**src/rtl/throttle_multi.sv**
```systemverilog
// Button-selectable clock throttle: two debounced rate buttons pick one of
// NUM_LEVELS half-periods; a frozen-able divider produces slow_clk and tick.

module pb_debounce #(
    parameter int DB_LEN = 8
) (
    input  logic CLK_50,
    input  logic reset,
    input  logic pb,
    output logic press
);
    logic [1:0]        sync;
    logic [DB_LEN-1:0] sh;
    logic              db;
    logic              db_q;

    always_ff @(posedge CLK_50 or posedge reset) begin
        if (reset) begin
            sync <= '0;
            sh   <= '0;
            db   <= 1'b0;
            db_q <= 1'b0;
        end else begin
            sync <= {sync[0], pb};
            sh   <= {sh[DB_LEN-2:0], sync[1]};
            // Mixed history keeps the previous debounced level.
            if (&sh)
                db <= 1'b1;
            else if (~|sh)
                db <= 1'b0;
            db_q <= db;
        end
    end

    assign press = db & ~db_q;
endmodule

module throttle_multi #(
    parameter int NUM_LEVELS = 6,
    parameter int BASE_HALF  = 25000000,
    parameter int CNT_W      = 26,
    parameter int DB_LEN     = 8,
    parameter int INIT_LEVEL = 0,
    localparam int LVL_W     = (NUM_LEVELS > 2) ? $clog2(NUM_LEVELS) : 1
) (
    input  logic             CLK_50,
    input  logic             reset,
    input  logic             pb_freq_up,
    input  logic             pb_freq_dn,
    input  logic             run,
    output logic             slow_clk,
    output logic             tick,
    output logic [LVL_W-1:0] freq_num
);
    localparam int NUM_BTN = 2;
    localparam logic [LVL_W-1:0] MAX_LVL = LVL_W'(NUM_LEVELS - 1);

    if (NUM_LEVELS < 2) begin : g_bad_levels
        $error("throttle_multi: NUM_LEVELS must be at least 2");
    end
    if (BASE_HALF < 1 || (BASE_HALF >> CNT_W) != 0) begin : g_bad_half
        $error("throttle_multi: BASE_HALF must be >= 1 and fit in CNT_W bits");
    end
    if (DB_LEN < 2) begin : g_bad_db
        $error("throttle_multi: DB_LEN must be at least 2");
    end
    if (INIT_LEVEL < 0 || INIT_LEVEL >= NUM_LEVELS) begin : g_bad_init
        $error("throttle_multi: INIT_LEVEL must be below NUM_LEVELS");
    end

    // Terminal counts (HALF[k]-1) packed per level, folded at elaboration.
    function automatic logic [NUM_LEVELS*CNT_W-1:0] build_term();
        logic [NUM_LEVELS*CNT_W-1:0] t;
        int h;
        t = '0;
        for (int k = 0; k < NUM_LEVELS; k++) begin
            h = BASE_HALF / (k + 1);
            if (h < 1)
                h = 1;
            t[k*CNT_W +: CNT_W] = CNT_W'(h - 1);
        end
        return t;
    endfunction

    localparam logic [NUM_LEVELS*CNT_W-1:0] TERM_TBL = build_term();

    logic [NUM_BTN-1:0] press;      // [0] up, [1] down
    logic [LVL_W-1:0]   lvl_nxt;
    logic               lvl_chg;
    logic [CNT_W-1:0]   cnt;
    logic [CNT_W-1:0]   term;
    logic               at_term;

    pb_debounce #(.DB_LEN(DB_LEN)) u_pb [NUM_BTN-1:0] (
        .CLK_50 (CLK_50),
        .reset  (reset),
        .pb     ({pb_freq_dn, pb_freq_up}),
        .press  (press)
    );

    // Simultaneous up and down cancel; saturated steps are no-ops.
    always_comb begin
        lvl_nxt = freq_num;
        if (press[0] && !press[1] && freq_num != MAX_LVL)
            lvl_nxt = freq_num + LVL_W'(1);
        else if (press[1] && !press[0] && freq_num != '0)
            lvl_nxt = freq_num - LVL_W'(1);
    end

    assign lvl_chg = (lvl_nxt != freq_num);
    assign term    = TERM_TBL[freq_num*CNT_W +: CNT_W];
    assign at_term = (cnt == term);

    always_ff @(posedge CLK_50 or posedge reset) begin
        if (reset) begin
            freq_num <= LVL_W'(INIT_LEVEL);
            cnt      <= '0;
            slow_clk <= 1'b0;
            tick     <= 1'b0;
        end else begin
            freq_num <= lvl_nxt;
            tick     <= 1'b0;
            // A level change restarts the period and outranks a terminal count.
            if (lvl_chg) begin
                cnt <= '0;
            end else if (run) begin
                if (at_term) begin
                    cnt      <= '0;
                    slow_clk <= ~slow_clk;
                    tick     <= ~slow_clk;
                end else begin
                    cnt <= cnt + 1'b1;
                end
            end
        end
    end
endmodule

```
**config.mk**
```make
export PLATFORM = ihp-sg13g2
export DESIGN_NAME = throttle_multi
export DESIGN_NICKNAME = d
export VERILOG_FILES = /design/src/rtl/throttle_multi.sv
export SDC_FILE = /design/constraint.sdc
export NUM_CORES = 1
export LEC_CHECK = 0
export ABC_CLOCK_PERIOD_IN_PS = 3300
export BUFFER_PORTS_ARGS = -buffer_cell sg13g2_buf_2
export CAP_MARGIN = 20
export CORE_ASPECT_RATIO = 0.6
export CORE_UTILIZATION = 31
export CTS_BUF_LIST = sg13g2_buf_4 sg13g2_buf_8 sg13g2_buf_16
export DETAILED_ROUTE_END_ITERATION = 6
export SLEW_MARGIN = 0
export SYNTH_ARGS = -nofsm -noshare
export SYNTH_HDL_FRONTEND = slang
export SYNTH_SLANG_ARGS = --single-unit
export TNS_END_PERCENT = 20
```
**constraint.sdc**
```tcl
create_clock -name CLK_50 -period 3.3 [get_ports CLK_50]
set_input_delay 0.33 -clock CLK_50 [delete_from_list [all_inputs] [get_ports CLK_50]]
set_output_delay 0.33 -clock CLK_50 [all_outputs]
set_load 0.005 [all_outputs]
```
==> results.toml, run 1 <==
[layout]
multi_input_area_sq_mm = 0.00235
final_layout_size_suffix_gt1_share_pct = 8.31
nets = 343
fill_cells = 1066
antenna_cells = 0
seq_area_sq_mm = 0.00269
syn2layout_area_growth_pct = 3.82

[global_routing]
antenna_found_initial = 0
grt_start_max_net_pins = 9
grt_pass1_vias = 2486
grt_use_metal3_pct = 10.1
grt_util_all_layers_pct = 4.72
grt_overflow = 0
grtUsagemetal4_pct = 0
metal2_usage_pct = 8.57
grt_first_pass_wirelength_um = 15200
busiest_layer = "Metal3"

[sta]
max_slew_margin_pct = 90.5
fin_crit_sh_pct = 63.2
drv_slew = 0
whs_ps = 192
tightest_slew_ps = 239
final-hold-violation-count = 0
period_minus_slack_ps = 2080
drv_fanout = 0
rsz0062_at_grt = "no"
fmax_mhz = 480
finalClockSkew_ps = 3.63
finalSetupTns_ps = 0
setup_violations = 0

[clock_network]
htreeDepth = 3
ctsHoldBuffers = 0
cts_buffers = 9
clockBufferDepth = 2
clkTransAtPathRegs_ps = 30
cts_tree = "built"
clk_latency_ps = 180
cts_num_sinks = 55
root_buffer = "buf_8"
postCtsSetupRepairBufs = 0
cts_resized = 0

[synthesis]
ys_ff_latch = 55
synth-compound-area-share_pct = 10.3
yosys_warnings = 1
yosys.area_share.xor_xnor_pct = 5.68
yosysSeqAreaShare_pct = 50.2
synth_mux_area_share_pct = 1.01
avgSynthCellArea_sq_um = 17.3
synthesis.nets = 316
synth_comb_area_leader = "simple AND/OR/NAND/NOR gates"
synth-simple-area-share_pct = 26.7
synth_flop_cell = "dfrbpq_1"
syn-instance-count = 311
synth_cell_types = 36
netlist_area_sq_mm = 0.00537

[drt]
drtIter0Drc = 104
avgViaCountPerCell = 7.07
antenna_left = 0
drt_pass1_iterations = 4
totalWireLength_um = 9490
routedWlPerCell_um = 28.2
route.detailed.drc = 0
vias = 2384

[power]
leakage_uw = 0.719
power_density_mw_per_mm2 = 326
peakVddDrop_uv = 3600

[floorplanning]
start_util_pct = 32.2
die_h_um = 137
pin_count = 10
n_tap_cell = 0
dieArea_sq_mm = 0.0281
core_area_sq_mm = 0.0167
die_w_um = 205
rows = 26

[worst_setup_path]
crit_type = "flop to flop"
cp-start-kind = "flop"
timing.rr.start = "freq_num[0]"
worstRegToRegCells = 10
end_kind = "flop"
r2r_setup_slack_ps = 1220
crit_fanout = 8
cp.arrival_ps = 2140
worstPathRequired_ps = 3360
r2r_end = "cnt[24]"

[min_path]
hold_path_class = "flop to flop"
whs_endpoint = "u_pb[0].sh[0]"
worstHoldStart = "u_pb[0].sync[1]"
hold_depth = 0

[status]
outcome = "finished, final reports clean"

[place]
hpwl_um = 7390
numPortBuffers = 9
place_congestion = 0.463

[flow_run]
cap_violations = 0
[stage by stage]
stage	std cells	area, sq um	setup slack (ps)	power [uW]	util [%]
after floorplan	311	5370	1800	1360	-
after global placement	327	5360	1360	1450	32.2
after detailed placement	327	5360	1290	1450	32.2
after CTS	337	5570	1270	1820	33.5
after global routing	337	5570	1090	1890	33.5
final	337	5570	1220	1820	33.5
[worst max-delay path, cell delays in order (launching register included)]
cell,delay [ps]
dfrbpq_1,230
buf_1,180
buf_1,190
inv_1,160
a21oi_1,100
o21ai_1,100
a221oi_1,250
and4_1,300
buf_1,190
buf_1,200
nor3_1,80
[flip-flops by register name, indices dropped and copies added, names as in the netlist]
name and flops:
u_pb.db_q 2, cnt 26, freq_num 3, tick 1, slow_clk 1, u_pb.sh 16
u_pb.sync 4, u_pb.db 2
[where the power goes]
part / internal [uW] / switching, uW
clock network: 202 / 157
logic: 146 / 208
registers: 1010 / 94.5
total: 1360 / 460
[worst max path at each step]
stage / start / end / slack, ps / cells past startpoint
after global routing: freq_num[0] / cnt[23] / 1090 / 10
final: freq_num[0] / cnt[24] / 1220 / 10
after detailed placement: freq_num[0] / cnt[18] / 1290 / 10
after floorplan: reset / cnt[0] / 1800 / 1
after global placement: freq_num[2] / cnt[18] / 1360 / 10
after CTS: freq_num[0] / cnt[18] / 1270 / 10
[synthesized netlist by cell type, types with 5 or more instances]
library cell	n	share of area [%]
nand2_1	17	2.3
nor3_1	29	4.9
xor2_1	10	2.7
a21oi_1	15	2.5
nand2b_1	6	1.0
nor2_1	20	2.7
nor2b_1	9	1.5
a22oi_1	6	1.2
xnor2_1	11	3.0
buf_4	5	1.4
nand4_1	13	2.6
inv_1	12	1.2
nand3_1	23	3.9
nor4_1	6	1.2
o21ai_1	19	3.2
a221oi_1	7	1.9
dfrbpq_1	55	50
or2_1	6	1.0
[final cells by class]
| type | instances | area share (%) |
|---|---|---|
| Clock inverter | 1 | 0.0977 |
| Multi-Input combinational cell | 228 | 42.1 |
| Clock buffer | 9 | 3.81 |
| Inverter | 13 | 1.30 |
| Sequential cell | 55 | 48.3 |
| Timing Repair Buffer | 31 | 4.33 |
[cells in the final DEF, fill, tap and decap left out, drive strengths merged, types with 3 or more instances in the layout]
cell,n
o21ai,19
a221oi,7
inv,14
and2,4
nand2,17
nand2b,6
a21oi,17
nor4,7
nor3,33
dfrbpq,55
a21o,4
mux2,3
nor2,21
nand3,23
nor2b,10
or2,6
xor2,10
buf,40
xnor2,11
nand4,13
and4,3
a22oi,6
[cell families (layout without fill, tap and decap cells)]
family | Yosys count | count (layout)
and+or+nand+nor | 151 | 151
DFF | 55 | 55
AOI/OAI and AO/OA | 53 | 53
buffers and inverters | 28 | 54
xor gates and xnor gates | 21 | 21
muxes | 3 | 3
[metal layers]
layer   wire, um  up-vias
Metal3      5480       61
Metal4       208        0
Metal1         -     1211
Metal5         0        -
Metal2      3800     1112
(Power assumes the default switching activity.)
==> run 2, diff against run 1 <==
--- a/config.mk
+++ b/config.mk
@@ -5,7 +5,7 @@
 export SDC_FILE = /design/constraint.sdc
 export NUM_CORES = 1
 export LEC_CHECK = 0
-export ABC_CLOCK_PERIOD_IN_PS = 3300
+export ABC_CLOCK_PERIOD_IN_PS = 1780
 export BUFFER_PORTS_ARGS = -buffer_cell sg13g2_buf_2
 export CAP_MARGIN = 20
 export CORE_ASPECT_RATIO = 0.6
==> constraint.sdc (replaced) <==
create_clock -name CLK_50 -period 1.78 [get_ports CLK_50]
set_input_delay 0.178 -clock CLK_50 [delete_from_list [all_inputs] [get_ports CLK_50]]
set_output_delay 0.178 -clock CLK_50 [all_outputs]
set_load 0.005 [all_outputs]
==> run 2 against run 1 <==
Compared with the run above:
- critical path depth is 1 lower
- count of clock-buffer cells in the layout stayed put
- flip-flop and latch count stayed put
- worst hold slack worse by 110 ps
- core utilization is 0.78 points higher
- register-to-register slack worse by 1100 ps
- combinational power is 99% higher
- largest cell class unchanged
- routed wire length is 3.4% higher
- die area stayed put
- total power is 87% higher
==> results.toml, run 2 (synthesis gave the netlist of run 1 again) <==
[status]
outcome = "finished, final reports clean"

[power]
switchingPower_uw = 865
power_density_mw_per_mm2 = 597
leakage_uw = 0.709
internal_power_uw = 2540
netSwitchingFraction_pct = 25.4
p_seq_share_pct = 60.1
peakVddDrop_uv = 7430
power_frac_clock_pct = 19.3
pwr-share-comb_pct = 20.6

[floorplanning]
die_w_um = 205
die_h_um = 137
core_area_sq_mm = 0.0167
pin_count = 10
dieArea_sq_mm = 0.0281
start_util_pct = 32.2
n_tap_cell = 0
rows = 26

[sta]
period_minus_slack_ps = 1690
drv_slew = 0
drv_fanout = 0
rsz0062_at_grt = "no"
setup_violations = 0
finalClockSkew_ps = 3.76
fin_crit_sh_pct = 95.1
fmax_mhz = 591
finalSetupTns_ps = 0
tightest_slew_ps = 239
whs_ps = 86.8
max_slew_margin_pct = 90.5
final-hold-violation-count = 0

[place]
place_congestion = 0.503
hpwl_um = 7680
place_inst = 344
numPortBuffers = 9

[worst_setup_path]
end_kind = "flop"
r2r_setup_slack_ps = 90
worstRegToRegCells = 9
timing.rr.start = "freq_num[0]"
r2r_end = "cnt[11]"
cp-start-kind = "flop"
slowest_stage = "and4_2"
cpMostUsedCell = "buf_1"
worstPathCellList = "buf_2 -> buf_1 -> nand2b_1 -> a21oi_1 -> a22oi_1 -> a221oi_1 -> and4_2 -> buf_1 -> nor3_1"
worstPathRequired_ps = 1840
crit_type = "flop to flop"
slowest_delay_ps = 320
crit_fanout = 8
cp.arrival_ps = 1750

[layout]
finalCoreUtilization_pct = 34.3
reg_top3 = "cnt x26, u_pb.sh x16, u_pb.sync x4"
stdcell_count = 354
final_cell_mix = "dfrbpq_1 (55), buf_1 (36), nor3_1 (29), nand3_1 (23), nor2_1 (20)"
regMostFlops = "cnt"
final_layout_size_suffix_gt1_share_pct = 9.04
nets = 360
largest_register_ffs = 26
antenna_cells = 0
final_common_cell = "dfrbpq_1"
syn2layout_area_growth_pct = 6.25

[global_routing]
antenna_found_initial = 0
grt_pass1_vias = 2512
grt_start_max_net_pins = 9
grt_overflow = 0
grt_util_all_layers_pct = 4.93
grt_first_pass_wirelength_um = 15700

[drt]
dr_wl_metal3_um = 5500
avgViaCountPerCell = 6.80
antenna_left = 0
routedWlPerCell_um = 27.7
drt_pass1_iterations = 4
wl_metal4_um = 350
drtIter0Drc = 165
route.detailed.drc = 0
totalWireLength_um = 9810
drt-metal2-wl_um = 3970
vias = 2408

[min_path]
whs_endpoint = "u_pb[0].sync[0]"
hold_depth = 1
hold_path_class = "input pin to flop"
worstHoldStart = "pb_freq_up"

[clock_network]
clk_latency_ps = 180
root_buffer = "buf_8"
postCtsSetupRepairBufs = 0
cts_num_sinks = 55
clockBufferDepth = 2
cts_tree = "built"
clkTransAtPathRegs_ps = 30
htreeDepth = 3
ctsHoldBuffers = 0
cts_buffers = 9

[flow_run]
cap_violations = 0
-- run 2: cell types whose count changed in the layout (fill, tap and decap cells not counted), sizes merged --
cell  previous run  this run
buf             40        57
-- run 2: power by group through the flow --
stage	clock network [uW]	registers (uW)	logic, uW
finish	657	2050	703
detailed placement	0	2060	680
CTS	679	2040	683
global placement	0	2050	673
global route	726	2070	772
floorplan	0	2000	522
-- run 2: per-stage QoR --
step | total power (uW) | cell area (sq um) | setup WS, ps
floorplan | 2520 | 5370 | 431
global placement | 2730 | 5480 | 139
detailed placement | 2740 | 5480 | 104
CTS | 3400 | 5700 | 93.7
global route | 3570 | 5700 | 5.79
finish | 3410 | 5700 | 88.0
-- run 2: timing repair --
item | in CTS | in global routing
setup endpoints to repair | 0 | 12
gates resized for setup | 0 | 2
endpoints found under the hold margin | 0 | 0
-- run 2: cell type report --
type | instances | area, sq um
sequential | 55 | 2690
fill | 1074 | 10900
inverter | 13 | 72.6
clock buffer | 9 | 212
clock inverter | 1 | 5.44
multi-input combinational | 228 | 2350
timing repair buffer | 48 | 370
-- run 2: worst max path at each step --
stage                start  endpoint  cells past startpoint
2_1_floorplan        reset    cnt[0]                      1
3_3_place_gp   freq_num[0]   cnt[12]                      9
6_report       freq_num[0]   cnt[11]                      9
4_1_cts        freq_num[2]   cnt[11]                      8
5_1_grt        freq_num[1]   cnt[11]                      8
3_5_place_dp   freq_num[2]   cnt[11]                      8
-- run 2: routing by layer --
metal   part of all wire [%]  GRT usage [%]
Metal2                    40           9.21
Metal3                    56           10.1
Metal4                   3.6          0.235
Metal5                     0              0
-- run 2: critical path: cells and delay by family, from the launching register on --
kind | cells | cell delay [ps]
buf+inv | 3 | 430
flops | 1 | 220
compound gates | 3 | 410
simple gates | 3 | 510
